===== config.mk =====
export PLATFORM = ihp-sg13g2
export DESIGN_NAME = pc_seq_ctrl
export DESIGN_NICKNAME = d
export VERILOG_FILES = /design/src/rtl/pc_seq_ctrl.sv
export SDC_FILE = /design/constraint.sdc
export NUM_CORES = 1
export LEC_CHECK = 0
export BUFFER_PORTS_ARGS = -buffer_cell sg13g2_buf_4
export CAP_MARGIN = 15
export CORE_MARGIN = 18
export CORE_UTILIZATION = 50
export CTS_BUF_LIST = sg13g2_buf_8
export DETAILED_ROUTE_END_ITERATION = 7
export PLACE_DENSITY = 0.79
export SYNTH_ARGS = -nofsm -noshare
export SYNTH_HDL_FRONTEND = slang
export SYNTH_SLANG_ARGS = --single-unit

===== constraint.sdc =====
create_clock -name clk -period 1.27 [get_ports clk]
set_input_delay 0.127 -clock clk [delete_from_list [all_inputs] [get_ports clk]]
set_output_delay 0.127 -clock clk [all_outputs]
set_load 0.03 [all_outputs]

===== src/rtl/pc_seq_ctrl.sv =====
// Next-PC sequencer: picks the fetch PC (seq / branch / exception / rfi) and holds SRR0.
// pc_wr and npc are combinational, exc_ack is one cycle later; redirects seen under stall wait in PEND.
// Stall blocks all PC writes; the first redirect and the first exception are kept until release.
module pc_seq_ctrl #(
   parameter int                  PC_WIDTH    = 32,
   parameter logic [PC_WIDTH-1:0] RESET_ADDR  = 32'h0000_3000,
   parameter logic [PC_WIDTH-1:0] EXC_BASE    = 32'h0000_0100,
   parameter int                  BOOT_CYCLES = 2
) (
   input  logic                clk,
   input  logic                rst_n,
   input  logic                stall,
   input  logic [PC_WIDTH-1:0] pc,
   input  logic                br_taken,
   input  logic [PC_WIDTH-1:0] br_target,
   input  logic                rfi,
   input  logic                exc_req,
   input  logic [3:0]          exc_vec,
   output logic                pc_wr,
   output logic [PC_WIDTH-1:0] npc,
   output logic [PC_WIDTH-1:0] srr0,
   output logic                exc_ack,
   output logic                busy
);

   typedef enum logic [1:0] {BOOT, RUN, PEND} state_t;

   state_t              state;
   logic [3:0]          boot_cnt;
   logic [PC_WIDTH-1:0] pend_addr;
   logic                pend_exc;

   logic [PC_WIDTH-1:0] exc_tgt;
   logic [PC_WIDTH-1:0] br_tgt;
   logic [PC_WIDTH-1:0] seq_tgt;
   logic [PC_WIDTH-1:0] req_tgt;
   logic                req_any;
   logic                exc_new;

   always_comb begin
      exc_tgt = EXC_BASE + (PC_WIDTH'(exc_vec) << 8);
      br_tgt  = br_target & ~PC_WIDTH'(3);
      seq_tgt = pc + PC_WIDTH'(4);
      req_any = exc_req | rfi | br_taken;
      exc_new = exc_req & ~pend_exc;
      if (exc_req)
         req_tgt = exc_tgt;
      else if (rfi)
         req_tgt = srr0;
      else if (br_taken)
         req_tgt = br_tgt;
      else
         req_tgt = seq_tgt;
   end

   always_comb begin
      pc_wr = 1'b0;
      npc   = seq_tgt;
      case (state)
         BOOT: npc = RESET_ADDR;
         RUN: begin
            pc_wr = ~stall;
            if (!stall)
               npc = req_tgt;
         end
         PEND: begin
            pc_wr = ~stall;
            npc   = exc_new ? exc_tgt : pend_addr;
         end
         default: begin
            pc_wr = 1'b0;
            npc   = RESET_ADDR;
         end
      endcase
   end

   assign busy = (state != RUN);

   always_ff @(posedge clk) begin
      if (!rst_n) begin
         state     <= BOOT;
         boot_cnt  <= '0;
         pend_addr <= '0;
         pend_exc  <= 1'b0;
         srr0      <= '0;
         exc_ack   <= 1'b0;
      end else begin
         exc_ack <= 1'b0;
         case (state)
            BOOT: begin
               boot_cnt <= boot_cnt + 4'd1;
               if (boot_cnt == 4'(BOOT_CYCLES - 1))
                  state <= RUN;
            end
            RUN: begin
               if (exc_req) begin
                  srr0    <= pc;
                  exc_ack <= 1'b1;
               end
               if (stall && req_any) begin
                  pend_addr <= req_tgt;
                  pend_exc  <= exc_req;
                  state     <= PEND;
               end
            end
            PEND: begin
               // Only a first exception may replace the held redirect; rfi/branch are dropped.
               if (exc_new) begin
                  srr0    <= pc;
                  exc_ack <= 1'b1;
               end
               if (stall) begin
                  if (exc_new) begin
                     pend_addr <= exc_tgt;
                     pend_exc  <= 1'b1;
                  end
               end else begin
                  pend_exc <= 1'b0;
                  state    <= RUN;
               end
            end
            default: state <= BOOT;
         endcase
      end
   end

endmodule


-- Word level (Yosys, flattened, before mapping)
Cells that the tools add are included.
- word-level logic and storage cells: 57
- register bits after elaboration: 72
- output and inout port bits: 67
- bits of input ports: 74
- $add $sub $neg: 3
- bitwise gates (word level): 5
- muxes and demuxes: 24
- equal/unequal tests: 11
- reduce and logical (&&, ||, !) cells: 8
- operator list (kind ; number):
    $mux W32 ; 9
    $pmux W32 S2 ; 3
    $add A32 B3 Y32 const B ; 1
    $add A9 B12 Y13 const A ; 1
    $ne A2 B2 Y1 const B ; 6
    $reduce_and A3 Y1 ; 4
    $mux W1 ; 6
    $mux W2 ; 3
    $pmux W2 S3 ; 1
    $add A4 B1 Y4 const B ; 1
    $eq A4 B1 Y1 const B ; 1
    $pmux W1 S2 ; 2
    $ne A3 B3 Y1 const B ; 1
    $eq A2 B1 Y1 const B ; 1
    $eq A2 B2 Y1 const B ; 1
    $logic_not A2 Y1 ; 1
    $ne A2 B1 Y1 const B ; 1
    $not A1 Y1 ; 2
    $or A1 B1 Y1 ; 2
    $reduce_bool A2 Y1 ; 1
    $reduce_or A2 Y1 ; 1
    $and A1 B1 Y1 ; 1
    $logic_and A1 B1 Y1 ; 1

-- Depth between registers and ports, before layout
Gate-level depths: netlist of run 1.
- depth in word-level cells: 6
- gate-level depth with buffers: 12
- depth with buffers taken out: 7

-- Worst setup path after synthesis of run 1
Ideal clock, no wire load.
- path type: input port to output port
- start: in pc[3]
- end: out npc[31]
- arrival: 1.280 ns
- slack: -0.137 ns
- stages: 10
- path buffers: 4
- required time: 1.143 ns
- cell sequence: buf_8 nand4_1 buf_4 nor3_2 buf_8 nand4_1 buf_4 nor4_2 a21oi_1 o21ai_1
- word-level cells in the longest chain between the ends: 6
- ends and longest elaborated chain (what ; line ; text):
    from (decl) ; 13 ; input logic [PC_WIDTH-1:0] pc,
    $add A32 B3 Y32 (*) ; 43 ; seq_tgt = pc + PC_WIDTH'(4);
    $mux W32 ; 50 ; else if (br_taken)
    $mux W32 ; 48 ; else if (rfi)
    $mux W32 ; 46 ; if (exc_req)
    $mux W32 (*) ; 63 ; if (!stall)
    $pmux W32 S2 (*) ; 59 ; case (state)
    to (decl) ; 20 ; output logic [PC_WIDTH-1:0] npc,
Mark *: on every way between the ends. The rest lies on a longest branch, timed or not.

-- Final worst setup path of run 1
- start: in pc[10]
- end: out npc[16]
The elaborated chain is that of the path after synthesis.

==> results of run 1 <==
-- flip-flops by register name (all words and copies together) (netlist names) --
| name | flops |
|---|---|
| state | 2 |
| srr0 | 32 |
| pend_exc | 1 |
| pend_addr | 32 |
| boot_cnt | 4 |
| exc_ack | 1 |
-- worst reg2reg max path, stage delays in order (launching register included) --
cell and delay [ns]:
dfrbpq_2 0.20, nor2b_2 0.19, inv_4 0.08, buf_8 0.09
buf_1 0.07, o21ai_1 0.11, buf_4 0.20, buf_8 0.08
buf_16 0.07, nand3_1 0.13, a21oi_2 0.10
-- layer usage --
metal | track usage [%] | vias to the layer above | share of wire (%)
Metal5 | 0 | - | 0.13
Metal4 | 1.182 | 9 | 13
Metal1 | - | 2945 | -
Metal3 | 19.43 | 558 | 40
Metal2 | 34.31 | 2923 | 47
-- layout make-up --
| type | count | area, um2 | share of cell area, % |
|---|---|---|---|
| repair buffers | 328 | 4318 | 30.97 |
| clock buffers | 17 | 401.0 | 2.876 |
| tie cells | 72 | 522.5 | 3.748 |
| clock inverters | 8 | 43.55 | 0.3123 |
| flip-flops and latches | 72 | 3533 | 25.34 |
| multi-input cells | 483 | 4988 | 35.78 |
| inverters | 24 | 136.1 | 0.9761 |
-- power groups by stage --
stage	Sequential (uW)	Clock [uW]	Combinational (uW)
floorplan	3670	0	1260
global placement	3580	0	2380
detailed placement	3590	0	2420
CTS	3570	1690	2820
global route	3600	1780	3630
finish	3580	1690	3460
-- worst min path at each step --
stage                                    from                        end  slack (ns)  cells after the start
floorplan                              pc[31]      srr0[31]$_SDFFE_PN0P_        0.24                      2
global placement    pend_addr[4]$_SDFFE_PN0P_  pend_addr[4]$_SDFFE_PN0P_        0.27                      2
detailed placement  pend_addr[7]$_SDFFE_PN0P_  pend_addr[7]$_SDFFE_PN0P_        0.28                      2
CTS                                    pc[27]      srr0[27]$_SDFFE_PN0P_        0.07                      3
global route                           pc[27]      srr0[27]$_SDFFE_PN0P_        0.07                      3
finish                                 pc[27]      srr0[27]$_SDFFE_PN0P_        0.09                      3
-- logic make-up (layout without fill, tap and decap cells) --
| group | count (synthesis) | after routing | share of synthesized area (%) |
|---|---|---|---|
| AOI/OAI and AO/OA | 188 | 188 | 21.14 |
| xor gates and xnor gates | 35 | 35 | 5.710 |
| buffers and inverters | 76 | 377 | 7.769 |
| DFF | 72 | 72 | 39.64 |
| muxes | 6 | 6 | 1.224 |
| other | 1 | 72 | 0.08157 |
| and+or+nand+nor | 254 | 254 | 24.43 |
-- cells in the final DEF (no fill, tap or decap), types with 21 or more instances in the layout --
cell type  count
buf_4        141
buf_1        119
tiehi         72
dfrbpq_1      69
o21ai_1       61
a22oi_1       58
nand2_1       55
buf_8         49
nor2_1        46
a21oi_1       38
nand3_1       32
inv_1         31
buf_2         27
nor2_2        21
xnor2_1       21
nand2_2       21
-- repair_timing --
item,CTS,global route
endpoints found under the hold margin,0,0
resized for setup,81,74
gates cloned,0,0
pin swaps,58,43
setup buffers,27,18
setup endpoints to repair,84,96
-- metrics by stage --
step	setup TNS (ns)	power [uW]	instance area, um2	setup slack (ns)
after global routing	-16.10	9012	13940	-0.3497
final	-10.69	8734	13940	-0.2787
after floorplan	-0.6919	4926	9453	-0.1256
after global placement	-5.705	5959	12150	-0.2675
after CTS	-4.530	8080	13260	-0.2276
after detailed placement	-7.206	6015	12150	-0.3333
==> reports/qor.txt, run 1 <==
Initial antenna violation count: 0
Flop2flop setup slack: -0.17 ns
Worst path depth: 9
Reg2Reg Depth: 10
Vias per cell: 6.409
Sw Ratio: 29.77%
DR WL Metal4: 3.867 mm
P_sw: 2600 uW
Hold Crit Class: in2reg
Core ar.: 0.01759 mm2
Ys Warns: 1
Share of cells above drive strength 1: 30.98%
Crit path cell chain: buf_4, nand3_1, nor3_2, buf_1, and3_1, nand4_1, xor2_1, o21ai_1, buf_4
CTS tree: built
WS Path Type: in2out
Starting Density: 50.59%
H-Tree Depth: 4
Final Non-Filler Cells: 1004
Count leader, synth: nand2_1
Reg-to-Reg End: srr0[12]$_SDFFE_PN0P_
Worst Slack Setup Final: -0.2787 ns
Final GP Congestion: 0.5739
Via count of the first global-routing pass: 6035
Max-fanout violation count: 1
Buffers on Ports: 138
IO Pins: 141
Clock power share: 19.4%
Final Max Tran Viols: 0
Row cnt: 35
Post-route clock period utilization: 121.9%
TritonCTS buffer count: 17
Post-route ant nets: 0
Cells after DPL: 939
Hold Vio Cnt, Final: 0
CTS Buffer Depth: 2
Syn Area/Cell: 14.08 um2
Final Setup Violations: 94
Largest net degree at the start of global routing: 17
Initial DRC Count: 638
Seq/Total Area, Yosys: 39.64%
Final #Nets: 1072
Critical Path AT: 1.42 ns
Total wire length: 30.72 mm
Clk slew on worst S/H paths: 0.03 ns
Overflow after GRT: 0
Die H: 169.4 um
Hold Buf Count CTS: 0
Metal2 wire length: 14.43 mm
Max-cap violations: 0
CTS Root Cell: buf_8
Fillers: 660
Detailed Routing Iterations Pass 1: 7
First-pass GRT wire length: 42.84 mm
Post-synth top area share: 39.64%
Final Hold Slack: 0.08771 ns
Synth Instances: 632
Highest clock rate: 645.7 MHz
Comb power frac: 39.6%
CP startpoint kind: input port
CP max FO: 3
CP Data Required Time: 1.14 ns
Die Area: 0.02870 mm2
Peak supply drop: 15.93 mV
Synth area leaders: dfrbpq_1, a22oi_1, o21ai_1
Post-Route Utilization: 79.26%
Failing checks: max-fanout violations, negative setup slack
Worst rel slew slack: 89.62%
Total number of vias: 6435
Synth top cells by count: nand2_1, dfrbpq_1, nor2_1, o21ai_1, a22oi_1
# diodes: 0
Die X: 169.4 um
Worst setup endpoint: npc[16]
GR Util All Layers: 13.25%
Final HPWL DP: 22.07 mm
Dominant cell type by area after synthesis: dfrbpq_1
Top FF cell, synth: dfrbpq_1
Worst path bufs/invs: 3
Tmin final: 1.549 ns
Most common cell on crit path: buf_4
Metal3 Routed Length: 12.38 mm
Gate family responsible for the most delay along the worst path: simple AND/OR/NAND/NOR gates
CTS Sinks: 72
Worst flop-to-flop path startpoint: state[0]$_SDFFE_PN0P_
Count of different cell masters after synthesis: 37
Sequential share of power: 41.0%
FF+latch count, synth: 72
Worst path slowest cell: nor3_2
Number of remaining DRC errors: 0
Synthesized area: 0.008900 mm2
PwrDens: 626.5 mW/mm2
Clock Skews: 0.007080 ns
Worst skew pair latency: 0.23 ns
Area delta synth->final: 56.66%
Tightest Pin Transition: 0.2604 ns
Outcome: finished with violations
Well tap count: 0
Internal power: 6134 uW
Routed WL per cell: 30.59 um
Pleak: 0.3719 uW
Worst Setup SP: pc[10]
CP endpoint kind: primary output
Max incr delay on CP: 0.20 ns
RSZ-0062 raised after global routing: yes
Note: power is estimated with default switching activity, not from simulation.
==> inputs of run 2 (changes only) <==
--- a/config.mk
+++ b/config.mk
@@ -9,7 +9,8 @@
 export CAP_MARGIN = 15
+export CORE_ASPECT_RATIO = 0.7
 export CORE_MARGIN = 18
-export CORE_UTILIZATION = 50
+export CORE_UTILIZATION = 40
 export CTS_BUF_LIST = sg13g2_buf_8
 export DETAILED_ROUTE_END_ITERATION = 7
-export PLACE_DENSITY = 0.79
+export PLACE_DENSITY = 0.65
 export SYNTH_ARGS = -nofsm -noshare
==> constraint.sdc (replaced) <==
create_clock -name clk -period 1.27 [get_ports clk]
set_input_delay 0.254 -clock clk [delete_from_list [all_inputs] [get_ports clk]]
set_output_delay 0.254 -clock clk [all_outputs]
set_load 0.03 [all_outputs]
==> run 2 against run 1 <==
- the flow still finishes with violations (max-fanout violations, negative setup slack)
- clock power about the same
- setup slack worse by 0.27 ns
- total power shrank 5.5%
- highest routed layer unchanged
- critical path depth rose by 4
- design area grew 1.1%
- hold slack gained 0.12 ns
- sequential cell count did not move
- first-iteration DRC count down 33%
==> reports/qor.txt, run 2 (synthesized netlist as in run 1, its figures left out) <==
Outcome: finished with violations
Failing checks: max-fanout violations, negative setup slack
Via count of the first global-routing pass: 6209 (+2.9%)
Share of cells above drive strength 1: 26.53% (-4.4 points)
Row cnt: 32 (-8.6%)
Post-Route Utilization: 65.64% (-14 points)
First-pass GRT wire length: 42.95 mm (+0.25%)
Tmin final: 1.820 ns (+0.2718 ns)
Hold Vio Cnt, Final: 0 (unchanged)
GR Util All Layers: 10.96% (-2.3 points)
Die H: 160.8 um (-5.1%)
Pleak: 0.5721 uW (+54%)
Die Area: 0.03446 mm2 (+20%)
Fillers: 1104 (+67%)
Tightest Pin Transition: 0.2268 ns (-0.03357 ns)
CTS Sinks: 72 (unchanged)
IO Pins: 141 (unchanged)
Worst path slowest cell: nand4_1
Sequential share of power: 43.2% (+2.2 points)
Critical Path AT: 1.57 ns (+0.15 ns)
Final Max Tran Viols: 0 (unchanged)
Clock power share: 20.4% (+1.0 points)
Vias per cell: 5.789 (-9.7%)
CTS Buffer Depth: 2 (unchanged)
CP Data Required Time: 1.02 ns (-0.12 ns)
Largest net degree at the start of global routing: 17 (unchanged)
Post-route clock period utilization: 143.3% (+21 points)
CTS Root Cell: buf_8
Sw Ratio: 29.34% (-0.43 points)
Commonest non-fill, non-tap cells in the layout: buf_1, buf_4, tiehi
Overflow after GRT: 0 (unchanged)
Largest regs: pend_addr: 32 flops, srr0: 32 flops, boot_cnt: 4 flops
Well tap count: 0 (unchanged)
Initial antenna violation count: 0 (unchanged)
Worst rel slew slack: 90.95% (+1.3 points)
WS Path Type: in2out
Core ar.: 0.02148 mm2 (+22%)
Number of remaining DRC errors: 0 (unchanged)
Final GP Congestion: 0.5710 (-0.51%)
Internal power: 5830 uW (-4.9%)
Hold Crit Class: in2reg
Routed WL per cell: 27.12 um (-11%)
Worst Slack Setup Final: -0.5505 ns (-0.2718 ns)
Commonest non-fill, non-tap cell in the layout: buf_1
Total wire length: 28.83 mm (-6.1%)
H-Tree Depth: 4 (unchanged)
Final HPWL DP: 22.85 mm (+3.5%)
Post-DP Area: 0.01282 mm2 (+5.5%)
CP startpoint kind: input port
CTS tree: built
Max-fanout violation count: 1 (unchanged)
Area delta synth->final: 58.45%
Clk slew on worst S/H paths: 0.03 ns (about the same)
Final Non-Filler Cells: 1063 (+5.9%)
Initial DRC Count: 427 (-33%)
CP max FO: 4 (+1)
Post-route ant nets: 0 (unchanged)
# diodes: 0 (unchanged)
Final Setup Violations: 65 (-31%)
CP endpoint kind: primary output
TritonCTS buffer count: 17 (unchanged)
PwrDens: 585.1 mW/mm2 (-6.6%)
Final #Nets: 1131 (+5.5%)
Comb power frac: 36.4% (-3.2 points)
Worst skew pair latency: 0.23 ns (about the same)
Max-cap violations: 0 (unchanged)
Global Route Metal4 Usage: 0.2424% (-0.94 points)
GR Util Metal3: 18.88% (-0.55 points)
Hold Buf Count CTS: 0 (unchanged)
Metal2 Usage GRT: 25.33% (-9.0 points)
Max incr delay on CP: 0.15 ns (-0.05 ns)
Top Usage Layer GRT: Metal2
Final Hold Slack: 0.2071 ns (+0.1194 ns)
Flop2flop setup slack: -0.10 ns (+0.07 ns)
RSZ-0062 raised after global routing: yes
Die X: 214.3 um (+26%)
Highest clock rate: 549.3 MHz (-15%)
Clock Skews: 0.004159 ns (-0.002921 ns)
Crit path cell chain: buf_16, nand4_1, buf_2, nor3_2, buf_8, nand4_1, buf_4, buf_1, buf_8, nor2_2, xnor2_1, o21ai_1, buf_4
Design area: 0.01410 mm2 (+1.1%)
Setup_tns: -14.82 ns (-4.128 ns)
Detailed Routing Iterations Pass 1: 4 (-3)
Starting Density: 41.43% (-9.2 points)
Total number of vias: 6154 (-4.4%)
Cells after DPL: 1002 (+6.7%)
Buffers on Ports: 138 (unchanged)
Peak supply drop: 12.74 mV (-20%)
P_sw: 2421 uW (-6.9%)
[run 2: cell count changes in the layout (fill, tap and decap cells not counted), sizes merged]
cell  delta
buf     +59
[run 2: worst max-delay path: cells and delay by family]
family                    cells  cell delay (ns)
AOI/OAI and AO/OA             1             0.12
xor gates and xnor gates      1             0.07
and+or+nand+nor               4             0.42
buffers and inverters         7             0.71
[run 2: final timing paths]
check / cells after the start / startpoint / end
max: 13 / pc[2] / npc[23]
min: 2 / rst_n / srr0[1]$_SDFFE_PN0P_
max reg2reg: 11 / state[0]$_SDFFE_PN0P_ / pend_addr[6]$_SDFFE_PN0P_
min reg2reg: 2 / pend_addr[14]$_SDFFE_PN0P_ / pend_addr[14]$_SDFFE_PN0P_
[run 2: through the flow]
stage                     total power, uW  setup slack (ns)
after global routing                 8610           -0.6679
after detailed placement             6234           -0.6086
final                                8251           -0.5505
after CTS                            8011           -0.5136
after global placement               6190           -0.5262
after floorplan                      4935           -0.3793
[run 2: power groups by stage]
stage                     sequential, uW  combinational, uW  clock (uW)
final                               3570               3000        1690
after detailed placement            3590               2640           0
after floorplan                     3670               1260           0
after CTS                           3570               2730        1710
after global routing                3590               3210        1810
after global placement              3580               2610           0
[run 2: cell type report]
class / count / area, um2 / area share [%]
sequential: 72 / 3531 / 25.04
timing repair buffer: 387 / 4600 / 32.62
multi-input combinational: 483 / 4868 / 34.52
clock buffer: 17 / 401.0 / 2.844
clock inverter: 8 / 43.55 / 0.3088
inverter: 24 / 136.1 / 0.9650
tie: 72 / 522.5 / 3.706
[run 2: metal layers]
layer / routed length, um / share of wire [%]
Metal5: 11 / 0.038
Metal4: 1575 / 5.5
Metal3: 13400 / 46
Metal2: 13840 / 48
[run 2: what timing repair did]
item / CTS / global route
gates resized for setup: 31 / 58
endpoints found under the setup margin: 62 / 83
hold endpoints to repair: 0 / 0
pin swaps: 27 / 47
setup buffers: 20 / 19
==> inputs of run 3 (changes only) <==
- clock period: 1.27 -> 1.65 ns (I/O delays scaled with it)
==> run 3 against run 2 <==
- the flow still finishes with violations (max-fanout violations, negative setup slack)
- sequential power fell by 23%
- total power fell by 27%
- non-clock buffer count fell by 56
- register-to-register slack improved by 0.26 ns
- final cell count fell by 5.3%
- routed wire length fell by 2.5%
- design area fell by 6.2%
- via count fell by 4.2%
- combinational power fell by 34%
- hold slack improved by 0.079 ns
- die area did not move
- critical path type unchanged
- largest cell class unchanged
- largest power group unchanged
- highest routed layer unchanged
==> reports/qor.txt, run 3 (synthesized netlist as in run 1, its figures left out) <==
Worst slack, placed: -0.3415 ns (+0.2671 ns)
Fillers: 1174 (+6.3%)
Post-Route Utilization: 61.58% (-4.1 points)
Failing checks: max-fanout violations, negative setup slack
H-Tree Depth: 4 (unchanged)
Post-route clock period utilization: 115.6%
RSZ-0062 raised after global routing: yes
Area delta synth->final: 48.64%
Overflow after GRT: 0 (unchanged)
Register Area: 0.003531 mm2 (unchanged)
Post-route ant nets: 0 (unchanged)
Tmin final: 1.907 ns
Hold wc startpoint: pend_addr[27]$_SDFFE_PN0P_
IO Pins: 141 (unchanged)
Worst path bufs/invs: 5 (-2)
CP endpoint kind: primary output
Hold Crit Class: reg2reg
CTS tree: built
Commonest non-fill, non-tap cell in the layout: buf_1
Clk slew on worst S/H paths: 0.03 ns (about the same)
CTS Buffer Depth: 2 (unchanged)
Max-fanout violation count: 1 (unchanged)
Routed WL per cell: 27.91 um (+2.9%)
Final HPWL DP: 22.70 mm (-0.64%)
Post-DP Area: 0.01221 mm2 (-4.7%)
Flop2flop setup slack: 0.16 ns (+0.26 ns)
PwrDens: 452.9 mW/mm2 (-23%)
Initial DRC Count: 436 (+2.1%)
Total number of vias: 5897 (-4.2%)
Reg-to-Reg End: srr0[7]$_SDFFE_PN0P_
Detailed Routing Iterations Pass 1: 4 (unchanged)
Hold endpoint: pend_addr[27]$_SDFFE_PN0P_
# diodes: 0 (unchanged)
Die Area: 0.03446 mm2 (unchanged)
Final GP Congestion: 0.5601 (-1.9%)
Highest clock rate: 524.3 MHz
Number of remaining DRC errors: 0 (unchanged)
Core ar.: 0.02148 mm2 (unchanged)
Design area: 0.01323 mm2 (-6.2%)
Row cnt: 32 (unchanged)
Worst skew pair latency: 0.23 ns (about the same)
Max incr delay on CP: 0.15 ns (about the same)
Tightest Pin Transition: 0.2897 ns (+0.06291 ns)
Final #Nets: 1075 (-5.0%)
Initial antenna violation count: 0 (unchanged)
Vias per cell: 5.856 (+1.2%)
Hold Buf Count CTS: 0 (unchanged)
Critical Path AT: 1.58 ns (about the same)
Worst rel slew slack: 88.45% (-2.5 points)
CP Data Required Time: 1.32 ns (+0.30 ns)
CTS Root Cell: buf_8
TritonCTS buffer count: 17 (unchanged)
Largest regs: pend_addr: 32 flops, srr0: 32 flops, boot_cnt: 4 flops
Buffers on Ports: 138 (unchanged)
Largest net degree at the start of global routing: 17 (unchanged)
Outcome: finished with violations
Final Setup Violations: 25 (-62%)
Die H: 160.8 um (unchanged)
Worst Slack Setup Final: -0.2575 ns (+0.2930 ns)
Most common cell on crit path: buf_4
Power, Total: 5992 uW (-27%)
WS Path Type: in2out
Pleak: 0.6060 uW (+5.9%)
Peak supply drop: 9.585 mV (-25%)
Worst path slowest cell: buf_4
Commonest non-fill, non-tap cells in the layout: buf_1, buf_4, tiehi
GR Util All Layers: 10.96% (unchanged)
Starting Density: 41.43% (unchanged)
CP max FO: 4 (unchanged)
CP startpoint kind: input port
Area of the multi-input gates: 0.004770 mm2 (-2.0%)
Hold Vio Cnt, Final: 0 (unchanged)
Crit path cell chain: buf_16, nand4_1, buf_4, nor3_2, buf_8, nand4_1, buf_4, nor4_2, a21oi_1, o21ai_1, buf_4
Clock Skews: 0.004079 ns (-0.00007998 ns)
CTS Sinks: 72 (unchanged)
Reg2Reg Depth: 8 (-3)
Total wire length: 28.11 mm (-2.5%)
Via count of the first global-routing pass: 6042 (-2.7%)
Die X: 214.3 um (unchanged)
Well tap count: 0 (unchanged)
First-pass GRT wire length: 42.86 mm (-0.20%)
Final Max Tran Viols: 0 (unchanged)
Share of cells above drive strength 1: 23.73% (-2.8 points)
Hold path depth: 2 (unchanged)
Worst flop-to-flop path startpoint: state[0]$_SDFFE_PN0P_
Max-cap violations: 0 (unchanged)
Gate family responsible for the most delay along the worst path: buffers and inverters
## run 3: layout make-up
cell class | instances | area share, %
Multi-Input combinational cell | 483 | 36.06
Timing Repair Buffer | 331 | 28.91
Sequential cell | 72 | 26.69
Tie cell | 72 | 3.950
Clock buffer | 17 | 3.031
Inverter | 24 | 1.029
Clock inverter | 8 | 0.3292
## run 3: worst reg2reg max path: stages, from the launching register on
cell	delay [ns]
dfrbpq_2	0.19
buf_1	0.08
nand2b_1	0.10
o21ai_1	0.22
nand2_1	0.29
buf_1	0.19
buf_1	0.16
nand2_1	0.07
a21oi_1	0.07
## run 3: worst max-delay path by stage
stage,startpoint,slack [ns],endpoint,cells after the start
2_1_floorplan,pc[3],-0.15,npc[31],10
3_3_place_gp,pc[4],-0.32,npc[31],10
3_5_place_dp,pc[4],-0.34,npc[31],10
4_1_cts,pc[5],-0.27,npc[31],11
5_1_grt,pc[5],-0.39,npc[27],12
6_report,pc[5],-0.26,npc[31],11
## run 3: per-stage QoR
stage               TNS (ns)  cells  hold slack (ns)
detailed placement    -5.763    950           0.2771
global route          -7.042   1007           0.2816
finish                -4.495   1007           0.2862
CTS                   -4.620   1015           0.2786
floorplan             -1.006    703           0.2630
global placement      -5.203    950           0.2732
## run 3: repair_timing
item / 4_1_cts / 5_1_grt
setup buffers: 40 / 12
endpoints found under the setup margin: 30 / 33
pin swaps: 40 / 43
gates resized for setup: 30 / 35
gates cloned: 0 / 0
## run 3: power breakdown
part	internal [uW]	switching, uW	total [uW]
Sequential	2640	104	2740
Combinational	828	1140	1970
Clock	764	521	1290
Total	4230	1760	5990
## run 3: metal layers
layer / GRT usage (%) / share of wire [%] / wire, um
Metal5: 0 / 0.028 / 8
Metal4: 0.5741 / 5.9 / 1659
Metal2: 25.56 / 47 / 13280
Metal3: 18.44 / 47 / 13160
